<file path="src/rtl/total_alu.sv">
// 32-bit MIPS-style ALU with a sequential restoring unsigned divider feeding HI/LO.
// Optional build macro TOTAL_ALU_DIVZERO_FAST_EN: divide by zero completes on the start edge.
module total_alu (
    input  logic        clk,
    input  logic        reset,
    input  logic [31:0] dataA,
    input  logic [31:0] dataB,
    input  logic [5:0]  Signal,
    output logic [31:0] Output
);

    localparam int unsigned DATA_W  = 32;
    localparam int unsigned CNT_W   = 6;
    localparam int unsigned FUNCT_W = 6;

    localparam logic [FUNCT_W-1:0] OP_SLL  = FUNCT_W'(0);
    localparam logic [FUNCT_W-1:0] OP_MFHI = FUNCT_W'(16);
    localparam logic [FUNCT_W-1:0] OP_MFLO = FUNCT_W'(18);
    localparam logic [FUNCT_W-1:0] OP_DIVU = FUNCT_W'(27);
    localparam logic [FUNCT_W-1:0] OP_ADD  = FUNCT_W'(32);
    localparam logic [FUNCT_W-1:0] OP_SUB  = FUNCT_W'(34);
    localparam logic [FUNCT_W-1:0] OP_AND  = FUNCT_W'(36);
    localparam logic [FUNCT_W-1:0] OP_OR   = FUNCT_W'(37);
    localparam logic [FUNCT_W-1:0] OP_SLT  = FUNCT_W'(42);

    localparam logic [CNT_W-1:0] LAST_ITER = CNT_W'(DATA_W - 1);

    logic [DATA_W-1:0]  hi_q, hi_d, lo_q, lo_d;
    logic [DATA_W-1:0]  rem_q, rem_d, quo_q, quo_d, div_q, div_d;
    logic [FUNCT_W-1:0] prev_sig_q;
    logic [CNT_W-1:0]   count_q, count_d;
    logic               busy_q, busy_d;
    logic               start_c;
    logic [DATA_W:0]    rem_sh_c;

    // Combinational result mux
    always_comb begin
        Output = '0;
        case (Signal)
            OP_AND:  Output = dataA & dataB;
            OP_OR:   Output = dataA | dataB;
            OP_ADD:  Output = dataA + dataB;
            OP_SUB:  Output = dataA - dataB;
            OP_SLT:  Output = DATA_W'($signed(dataA) < $signed(dataB));
            OP_SLL:  Output = dataA << dataB[4:0];
            OP_MFHI: Output = hi_q;
            OP_MFLO: Output = lo_q;
            default: Output = '0;
        endcase
    end

    // Divider next-state: one restoring shift-subtract step per cycle while busy
    always_comb begin
        hi_d     = hi_q;
        lo_d     = lo_q;
        rem_d    = rem_q;
        quo_d    = quo_q;
        div_d    = div_q;
        count_d  = count_q;
        busy_d   = busy_q;
        start_c  = (Signal == OP_DIVU) && (prev_sig_q != OP_DIVU) && !busy_q;
        rem_sh_c = {rem_q, quo_q[DATA_W-1]};

        if (busy_q) begin
            if (rem_sh_c >= {1'b0, div_q}) begin
                rem_d = DATA_W'(rem_sh_c - {1'b0, div_q});
                quo_d = {quo_q[DATA_W-2:0], 1'b1};
            end else begin
                rem_d = rem_sh_c[DATA_W-1:0];
                quo_d = {quo_q[DATA_W-2:0], 1'b0};
            end
            count_d = count_q + CNT_W'(1);
            if (count_q == LAST_ITER) begin
                hi_d    = rem_d;
                lo_d    = quo_d;
                busy_d  = 1'b0;
                count_d = '0;
            end
        end else if (start_c) begin
`ifdef TOTAL_ALU_DIVZERO_FAST_EN
            if (dataB == '0) begin
                hi_d = dataA;
                lo_d = '1;
            end else begin
                rem_d   = '0;
                quo_d   = dataA;
                div_d   = dataB;
                count_d = '0;
                busy_d  = 1'b1;
            end
`else
            rem_d   = '0;
            quo_d   = dataA;
            div_d   = dataB;
            count_d = '0;
            busy_d  = 1'b1;
`endif
        end
    end

    always_ff @(posedge clk or posedge reset) begin
        if (reset) begin
            hi_q       <= '0;
            lo_q       <= '0;
            rem_q      <= '0;
            quo_q      <= '0;
            div_q      <= '0;
            count_q    <= '0;
            busy_q     <= 1'b0;
            prev_sig_q <= '0;
        end else begin
            hi_q       <= hi_d;
            lo_q       <= lo_d;
            rem_q      <= rem_d;
            quo_q      <= quo_d;
            div_q      <= div_d;
            count_q    <= count_d;
            busy_q     <= busy_d;
            prev_sig_q <= Signal;
        end
    end

endmodule

</file>
<file path="config.mk">
export PLATFORM = ihp-sg13g2
export DESIGN_NAME = total_alu
export DESIGN_NICKNAME = d
export VERILOG_FILES = /design/src/rtl/total_alu.sv
export SDC_FILE = /design/constraint.sdc
export NUM_CORES = 1
export LEC_CHECK = 0
export BUFFER_PORTS_ARGS = -buffer_cell sg13g2_buf_4
export CAP_MARGIN = 5
export CORE_ASPECT_RATIO = 1.5
export CORE_MARGIN = 17
export CORE_UTILIZATION = 63
export DETAILED_ROUTE_END_ITERATION = 16
export GPL_TIMING_DRIVEN = 0
export PLACE_DENSITY = 0.94
export SYNTH_ARGS = -nofsm -noshare
export SYNTH_HDL_FRONTEND = slang
export SYNTH_SLANG_ARGS = --single-unit
</file>
<file path="constraint.sdc">
create_clock -name clk -period 4.5 [get_ports clk]
set_input_delay 0.9 -clock clk [delete_from_list [all_inputs] [get_ports clk]]
set_output_delay 0.9 -clock clk [all_outputs]
set_load 0.01 [all_outputs]
</file>
==> impl_metrics.toml, run 1 <==
[clocking]
cts_tree = "done"
cts.reportedPaths.clkPinSlew_ns = 0.03
clk_latency_ns = 0.38
root_buffer = "buf_8"
ctsLongestPathBuffers = 3
clock-sinks = 173
cts_made_buffers = 49
cts_max_level = 5
ctsHoldBuffers = 0

[sta]
min_period_ns = 4.81
worstMarginPinSlew_ns = 0.452
final_max_slew_viol_count = 0
finalCritPeriodShare_pct = 107
holdWs_ns = 0.298
setup_viol = 10
hold_viol = 0
clock-skew-final_ns = 0.0114
fmax_mhz = 208
grt_setup_unrepaired = "true"
slew_headroom_pct = 82.0
drv_fanout = 1
setup_ws_ns = -0.312

[hold_path]
min-delay-start = "lo_q[13]$_DFFE_PP0P_"
min-delay-path-class = "reg2reg"

[final_layout]
final_nets = 2426
multi_input_area_um2 = 15400
stdcell_count = 2365
final_cell_area_um2 = 30800
area_delta_synth_final_pct = 16.9
seqCellArea_um2 = 8480
diodes = 0
final_cell_mix = "buf_1, o21ai_1, nand2_1"
fillCellCount = 1499
layout_commonest_cell = "buf_1"
drive_gt1_share_pct = 7.95

[floorplanning]
start_util_pct = 64.5
core_area_um2 = 40900
io_pins = 104
die_width_um = 201
die_area_um2 = 57200
rows = 65
nWellTaps = 0
die_h_um = 285

[global_routing]
grt_pass1_vias = 17479
grt_overflow = 0
grtUsageTotal_pct = 21.4
grt_pass1_wl_mm = 136
antenna_found_initial = 0
grt_max_degree = 17

[critical_path]
max_stage_delay_ns = 0.24
reg2reg_depth = 22
path_class = "in2out"
r2r-end = "hi_q[19]$_DFFE_PP0P_"
crit_start = "dataB[2]"
cp_max_fo = 8
slowest_stage = "a221oi_1"
cp-end-kind = "primary output"
cp_cell_sequence = "buf_2, buf_4, buf_2, a221oi_1, buf_2, o21ai_1, a221oi_1, o21ai_1, nand3_1, a221oi_1, buf_2, o21ai_1, nand3_1, a221oi_1, buf_2, a221oi_1, nor4_2, mux2_1, a21oi_1, nand3b_1, buf_4"
worstSetupEndpoint = "Output[31]"
cp-start-kind = "input port"
worstPathArrival_ns = 3.91
worstPathRequired_ns = 3.60
r2r_slack_ns = 0.94
r2r_start = "quo_q[31]$_DFFE_PP0P_"

[yosys]
syn_avg_cell_area_um2 = 13.1
ys_seq_area_share_pct = 32.1
yosys_warnings = 1
yosys.cell_types.count = 37
syn_nets = 2083
post-synth-top-area-cell = "dfrbpq_1"
syn_inst = 2011
synthTopCellsByArea = "dfrbpq_1, o21ai_1, a221oi_1, nand2_1, mux2_1"
synthFlopType = "dfrbpq_1"
synth_top_area_share_pct = 32.1
syn_area_um2 = 26400
synth_seq_cells = 173

[detailed_routing]
route.metal4.wl_mm = 28.6
viasPerCell = 8.51
num_vias = 20115
drc = 0
antenna_left = 0
firstDrtPassIters = 12
wl_per_cell_um = 41.6
wl_metal2_mm = 35.2
wl_metal3_mm = 32.1
drt-initial-drc-count = 3716
drt-total-wl_mm = 98.4

[placed_design]
place.gp.congestion = 0.632
dpl_cell_area_um2 = 28200
io_buffers = 48
dp_hpwl_mm = 67.6
dp_cells = 2212

[run]
maxCapViolations = 0

[status]
violations = "fanout limit, setup timing"
outcome = "finished with violations"

[power_and_ir_drop]
ir_drop_uv = 6590
cellPowerDensity_nw_per_um2 = 221
p_leak_nw = 915
-- synth_stat cells, types with 42 or more instances --
library cell,instances
a21o_1,45
nand2b_1,46
o21ai_1,256
nor2_1,150
inv_1,122
a221oi_1,111
nand3_1,83
nor3_1,69
buf_1,214
dfrbpq_1,173
xnor2_1,87
mux2_1,86
nor2b_1,42
a21oi_1,114
nand2_1,217
-- registers in the layout, summed over array words and instances (netlist names) --
signal and flops:
div_q 32, quo_q 32, lo_q 32, count_q 6, prev_sig_q 6, busy_q 1
rem_q 32, hi_q 32
-- worst min path at each step --
stage / slack, ns / endpoint / cells past startpoint
2_1_floorplan: 0.26 / lo_q[9]$_DFFE_PP0P_ / 2
3_3_place_gp: 0.28 / div_q[20]$_DFFE_PP0P_ / 2
3_5_place_dp: 0.28 / lo_q[9]$_DFFE_PP0P_ / 2
4_1_cts: 0.30 / lo_q[13]$_DFFE_PP0P_ / 2
5_1_grt: 0.32 / lo_q[13]$_DFFE_PP0P_ / 2
6_report: 0.30 / lo_q[13]$_DFFE_PP0P_ / 2
-- cells by family after synthesis --
kind of cell | share of synthesized area (%)
muxes | 6.49
AOI/OAI and AO/OA | 22.5
xor gates and xnor gates | 6.44
buffers and inverters | 10.0
and+or+nand+nor | 22.4
DFF | 32.1
-- stage by stage --
step	utilization, %	total power [W]	setup WS [ns]	TNS [ns]
after CTS	74.3	0.00661	0.000870	0
after global placement	66.2	0.00469	-0.618	-89.00
after detailed placement	68.9	0.00484	-0.343	-1.75
after global routing	75.3	0.00700	-0.369	-2.32
final	75.3	0.00682	-0.312	-1.23
after floorplan	-	0.00425	0.411	0
-- where the power goes --
part | internal, W | total [W] | switching, W
Combinational | 0.000938 | 0.00259 | 0.00165
Clock | 0.00106 | 0.00162 | 0.000554
Sequential | 0.00248 | 0.00261 | 0.000125
-- repair_timing --
action | CTS | global route
hold endpoints to repair | 0 | 0
gates resized for setup | 24 | 41
pin swaps | 26 | 48
setup buffers | 77 | 33
endpoints found under the setup margin | 10 | 20
-- cell type report --
type	instances	share of cell area, %
buffer	240	6.42
clock buffer	49	4.88
clock inverter	13	0.230
inverter	122	2.20
multi-input combinational	1470	50.1
sequential	173	27.5
timing repair buffer	298	8.70
-- layer usage --
| layer | vias to the layer above | global-route usage, % | part of all wire [%] |
|---|---|---|---|
| Metal1 | 7776 | - | - |
| Metal2 | 8889 | 49.0 | 36 |
| Metal3 | 2905 | 25.1 | 33 |
| Metal4 | 545 | 15.0 | 29 |
| Metal5 | - | 0.118 | 2.5 |
-- critical path: cells and delay by family --
family                 cells  cell delay [ns]
AO/OA/AOI/OAI              9             1.29
buffers and inverters      7             0.84
AND/OR/NAND/NOR            4             0.67
multiplexers               1             0.21
Note: power is estimated with default switching activity, not from simulation.
==> inputs of run 2 (changes only) <==
Settings changed: SKIP_LAST_GASP set to 1.
==> impl_metrics.toml, run 2 (synthesis gave the netlist of run 1 again) <==
[status]
outcome = "finished with violations"
violations = "fanout limit, setup timing"

[final_layout]
final_nets = 2426
layout_commonest_cell = "buf_1"
stdcell_count = 2365
area_delta_synth_final_pct = 16.8
final_cell_mix = "buf_1, o21ai_1, nand2_1"
fillCellCount = 1511
drive_gt1_share_pct = 7.91
diodes = 0

[detailed_routing]
antenna_left = 0
drc = 0
wl_per_cell_um = 41.5
viasPerCell = 8.53
route.metal4.wl_mm = 28.3
num_vias = 20164
wl_metal2_mm = 35.5
drt-total-wl_mm = 98.2
firstDrtPassIters = 11
drt-initial-drc-count = 3737
wl_metal3_mm = 32.1

[critical_path]
r2r-end = "hi_q[19]$_DFFE_PP0P_"
worstPathRequired_ns = 3.60
worstPathArrival_ns = 3.90
cp_max_fo = 6
r2r_slack_ns = 0.96
cp-end-kind = "primary output"
reg2reg_depth = 22
crit_start = "dataA[2]"
r2r_start = "quo_q[31]$_DFFE_PP0P_"
path_class = "in2out"
cp-start-kind = "input port"

[clocking]
cts_tree = "done"
clock-sinks = 173
root_buffer = "buf_8"
cts.reportedPaths.clkPinSlew_ns = 0.03
clk_latency_ns = 0.38
cts_max_level = 5
ctsLongestPathBuffers = 3
cts_made_buffers = 49
ctsHoldBuffers = 0

[floorplanning]
die_area_um2 = 57200
start_util_pct = 64.5
io_pins = 104
nWellTaps = 0
die_width_um = 201
die_h_um = 285
core_area_um2 = 40900
rows = 65

[power_and_ir_drop]
cellPowerDensity_nw_per_um2 = 221
ir_drop_uv = 6600
p_leak_nw = 912

[sta]
setup_ws_ns = -0.302
worstMarginPinSlew_ns = 0.431
slew_headroom_pct = 82.8
final_max_slew_viol_count = 0
finalCritPeriodShare_pct = 107
setup_viol = 12
drv_fanout = 1
fmax_mhz = 208
grt_setup_unrepaired = "true"
setup_tns_ns = -1.71
min_period_ns = 4.80
hold_viol = 0
clock-skew-final_ns = 0.0136

[global_routing]
grt_overflow = 0
grt_pass1_vias = 17479
grt_pass1_wl_mm = 136
antenna_found_initial = 0
grt_max_degree = 17
grtUsageTotal_pct = 21.4

[placed_design]
io_buffers = 48
place.gp.congestion = 0.632
dp_hpwl_mm = 67.6
dp_cells = 2212
place_ws_ns = -0.343

[hold_path]
hold-path-cell-count = 2
min-delay-start = "lo_q[13]$_DFFE_PP0P_"
hold-path-endpoint = "lo_q[13]$_DFFE_PP0P_"
min-delay-path-class = "reg2reg"

[run]
maxCapViolations = 0
## run 2: changes by cell type in the layout (fill, tap and decap cells not counted)
cell and change:
buf_1 +1, buf_2 -1, buf_4 +1, buf_8 -1
## run 2: area by class of cell
class                   instances  area (um^2)  area share, %
multi-input cells            1470        15400           50.1
flip-flops and latches        173         8480           27.5
repair buffers                298         2680           8.70
plain buffers                 240         1970           6.39
clock buffers                  49         1500           4.88
inverters                     122          679           2.20
clock inverters                13         70.8          0.230
## run 2: timing repair
| item | in CTS | in global routing |
|---|---|---|
| gates resized for setup | 24 | 39 |
| pin swaps | 26 | 48 |
| gates cloned | 0 | 0 |
| setup buffers | 77 | 33 |
| setup endpoints to repair | 10 | 20 |
## run 2: worst max-delay path, cell delays in order
cell	delay (ns)
buf_8	0.06
buf_16	0.07
inv_8	0.03
a221oi_1	0.22
buf_2	0.15
o21ai_1	0.09
a221oi_1	0.22
buf_4	0.17
o21ai_1	0.11
a221oi_1	0.35
a21o_1	0.20
a21o_1	0.12
a22oi_1	0.13
nor4_2	0.22
a21oi_2	0.14
nor4_2	0.13
nor4_2	0.09
buf_2	0.10
o21ai_1	0.10
nand3b_1	0.16
buf_4	0.12
## run 2: where the power goes
part           switching [W]  total, W  internal [W]
Clock               0.000556   0.00162       0.00106
Combinational        0.00165   0.00259      0.000938
Sequential          0.000125   0.00261       0.00248
Total                0.00233   0.00682       0.00448
## run 2: worst max-delay path by stage
| stage | endpoint | slack, ns | cells past startpoint |
|---|---|---|---|
| 2_1_floorplan | Output[30] | 0.41 | 21 |
| 5_1_grt | Output[31] | -0.38 | 21 |
| 4_1_cts | Output[31] | 0.0009 | 21 |
| 3_3_place_gp | prev_sig_q[0]$_DFF_PP0_ | -0.62 | 2 |
| 3_5_place_dp | Output[30] | -0.34 | 21 |
| 6_report | Output[31] | -0.30 | 21 |
## run 2: per-layer routing
layer	part of all wire [%]	vias to the layer above	GRT usage, %
Metal5	2.4	-	0.118
Metal2	36	8963	49.0
Metal4	29	576	15.0
Metal1	-	7774	-
Metal3	33	2851	25.1
## run 2: per-stage QoR
stage	hold WS, ns	total power [W]	area, um^2	util (%)
final	0.299	0.00682	30800	75.3
after CTS	0.298	0.00661	30400	74.3
after floorplan	0.262	0.00425	26400	-
after detailed placement	0.279	0.00484	28200	68.9
after global placement	0.276	0.00469	27100	66.2
after global routing	0.317	0.00700	30800	75.3
==> inputs of run 3 (changes only) <==
Settings changed: CORE_UTILIZATION 63 to 25, PLACE_DENSITY 0.94 to 0.49.
Clock period 4.5 ns to 5.09 ns, I/O delays scaled along.
==> impl_metrics.toml, run 3 (synthesis gave the netlist of run 1 again) <==
[status]
outcome = "finished with violations"
violations = "fanout limit, setup timing"

[sta]
setup_tns_ns = -0.0493
hold_viol = 0
final_max_slew_viol_count = 0
drv_fanout = 1
finalCritPeriodShare_pct = 101
min_period_ns = 5.12
fmax_mhz = 195
grt_setup_unrepaired = "true"
clock-skew-final_ns = 0.00762
slew_headroom_pct = 82.5
worstMarginPinSlew_ns = 0.439
setup_viol = 2
setup_ws_ns = -0.0315

[critical_path]
cpMostUsedCell = "a221oi_1"
worstPathArrival_ns = 4.10
worstPathRequired_ns = 4.07
cp_max_fo = 5
slowest_stage = "a221oi_1"
max_stage_delay_ns = 0.40
cp_cell_sequence = "buf_16, nand2b_2, a221oi_1, buf_2, o21ai_1, a221oi_1, buf_4, o21ai_1, a221oi_1, a21o_1, a21o_1, a22oi_1, nor4_2, buf_1, nand2_2, a221oi_1, nor3_2, buf_1, o21ai_1, nand3b_1, buf_4"
path_class = "in2out"
cp-end-kind = "primary output"
cp-start-kind = "input port"

[final_layout]
final_nets = 2373
fin_util_pct = 29.8
layout_commonest_cell = "buf_1"
diodes = 0
final_cell_mix = "buf_1, o21ai_1, nand2_1"
area_delta_synth_final_pct = 17.5
drive_gt1_share_pct = 7.05
stdcell_count = 2312

[floorplanning]
io_pins = 104
core_area_um2 = 104000
die_h_um = 432
start_util_pct = 25.4
die_area_um2 = 129000
nWellTaps = 0
die_width_um = 299
rows = 104

[placed_design]
dp_hpwl_mm = 83.9
place_ws_ns = -0.429
io_buffers = 48
dp_cells = 2214
place.gp.congestion = 0.631

[global_routing]
grt_overflow = 0
grtUsageTotal_pct = 9.86
grt_max_degree = 17
grt_pass1_vias = 15797
antenna_found_initial = 1
grt_pass1_wl_mm = 137

[detailed_routing]
firstDrtPassIters = 5
num_vias = 16857
drc = 0
drt-total-wl_mm = 99.1
viasPerCell = 7.29
drt-initial-drc-count = 1910
antenna_left = 0
wl_per_cell_um = 42.9

[clocking]
clock-sinks = 173
cts.reportedPaths.clkPinSlew_ns = 0.02
clk_latency_ns = 0.30
root_buffer = "buf_16"
ctsLongestPathBuffers = 3
ctsHoldBuffers = 0
cts_made_buffers = 49
cts_max_level = 5
cts_tree = "done"

[power_and_ir_drop]
ir_drop_uv = 3850
cellPowerDensity_nw_per_um2 = 205
p_leak_nw = 4710

[run]
maxCapViolations = 0

[hold_path]
min-delay-path-class = "reg2reg"
## run 3: changes by cell type in the layout (fill, tap and decap cells not counted), moves of 3 or more
cell / change
buf_2: -3
buf_8: -27
buf_1: -53
nor2_1: +4
a21oi_1: +7
a21oi_2: -7
nor4_2: -3
nor3_2: -4
nor3_1: +4
nor2_2: -4
buf_16: +30
nor4_1: +3
## run 3: stage by stage
stage | power, W | area (um^2) | hold slack, ns
detailed placement | 0.00436 | 28200 | 0.277
global placement | 0.00430 | 27100 | 0.274
finish | 0.00636 | 31000 | 0.283
floorplan | 0.00376 | 26400 | 0.262
global route | 0.00664 | 31000 | 0.297
CTS | 0.00632 | 30700 | 0.283
## run 3: final cells by class
type	instances	area, um^2
buffer	243	1990
clock buffer	49	2220
clock inverter	13	70.8
fill	7137	73000
inverter	122	670
multi-input combinational	1470	15300
sequential	173	8480
timing repair buffer	242	2260
## run 3: final timing paths
check	start	end	slack, ns	cells after the start
setup / recovery	dataB[1]	Output[31]	-0.03	21
hold / removal	div_q[20]$_DFFE_PP0P_	div_q[20]$_DFFE_PP0P_	0.28	2
setup reg to reg	div_q[0]$_DFFE_PP0P_	rem_q[12]$_DFFE_PP0P_	1.53	22
hold reg to reg	div_q[20]$_DFFE_PP0P_	div_q[20]$_DFFE_PP0P_	0.28	2
max in group asynchronous	reset	prev_sig_q[4]$_DFF_PP0_	2.99	6
min in group asynchronous	reset	rem_q[4]$_DFFE_PP0P_	1.26	3
## run 3: metal layers
metal | vias to the layer above | routed length [um] | global-route usage (%)
Metal1 | 7674 | - | -
Metal2 | 8109 | 47500 | 25.1
Metal3 | 1048 | 37000 | 13.0
Metal4 | 26 | 14500 | 2.96
Metal5 | - | 114 | 0
## run 3: timing repair
| action | in CTS | in global routing |
|---|---|---|
| gates resized for setup | 11 | 22 |
| pin swaps | 23 | 25 |
| cloned | 0 | 0 |
| endpoints found under the setup margin | 9 | 5 |
| setup buffers | 16 | 23 |
## run 3: power breakdown
group | internal, W | switching (W)
Sequential | 0.00220 | 0.0000865
Combinational | 0.000818 | 0.00131
Clock | 0.00140 | 0.000549
Total | 0.00442 | 0.00194
## run 3: worst max-delay path, delay by kind of cell
family,cells,cell delay [ns]
compound gates,10,1.72
buf+inv,6,0.68
simple gates,5,0.68
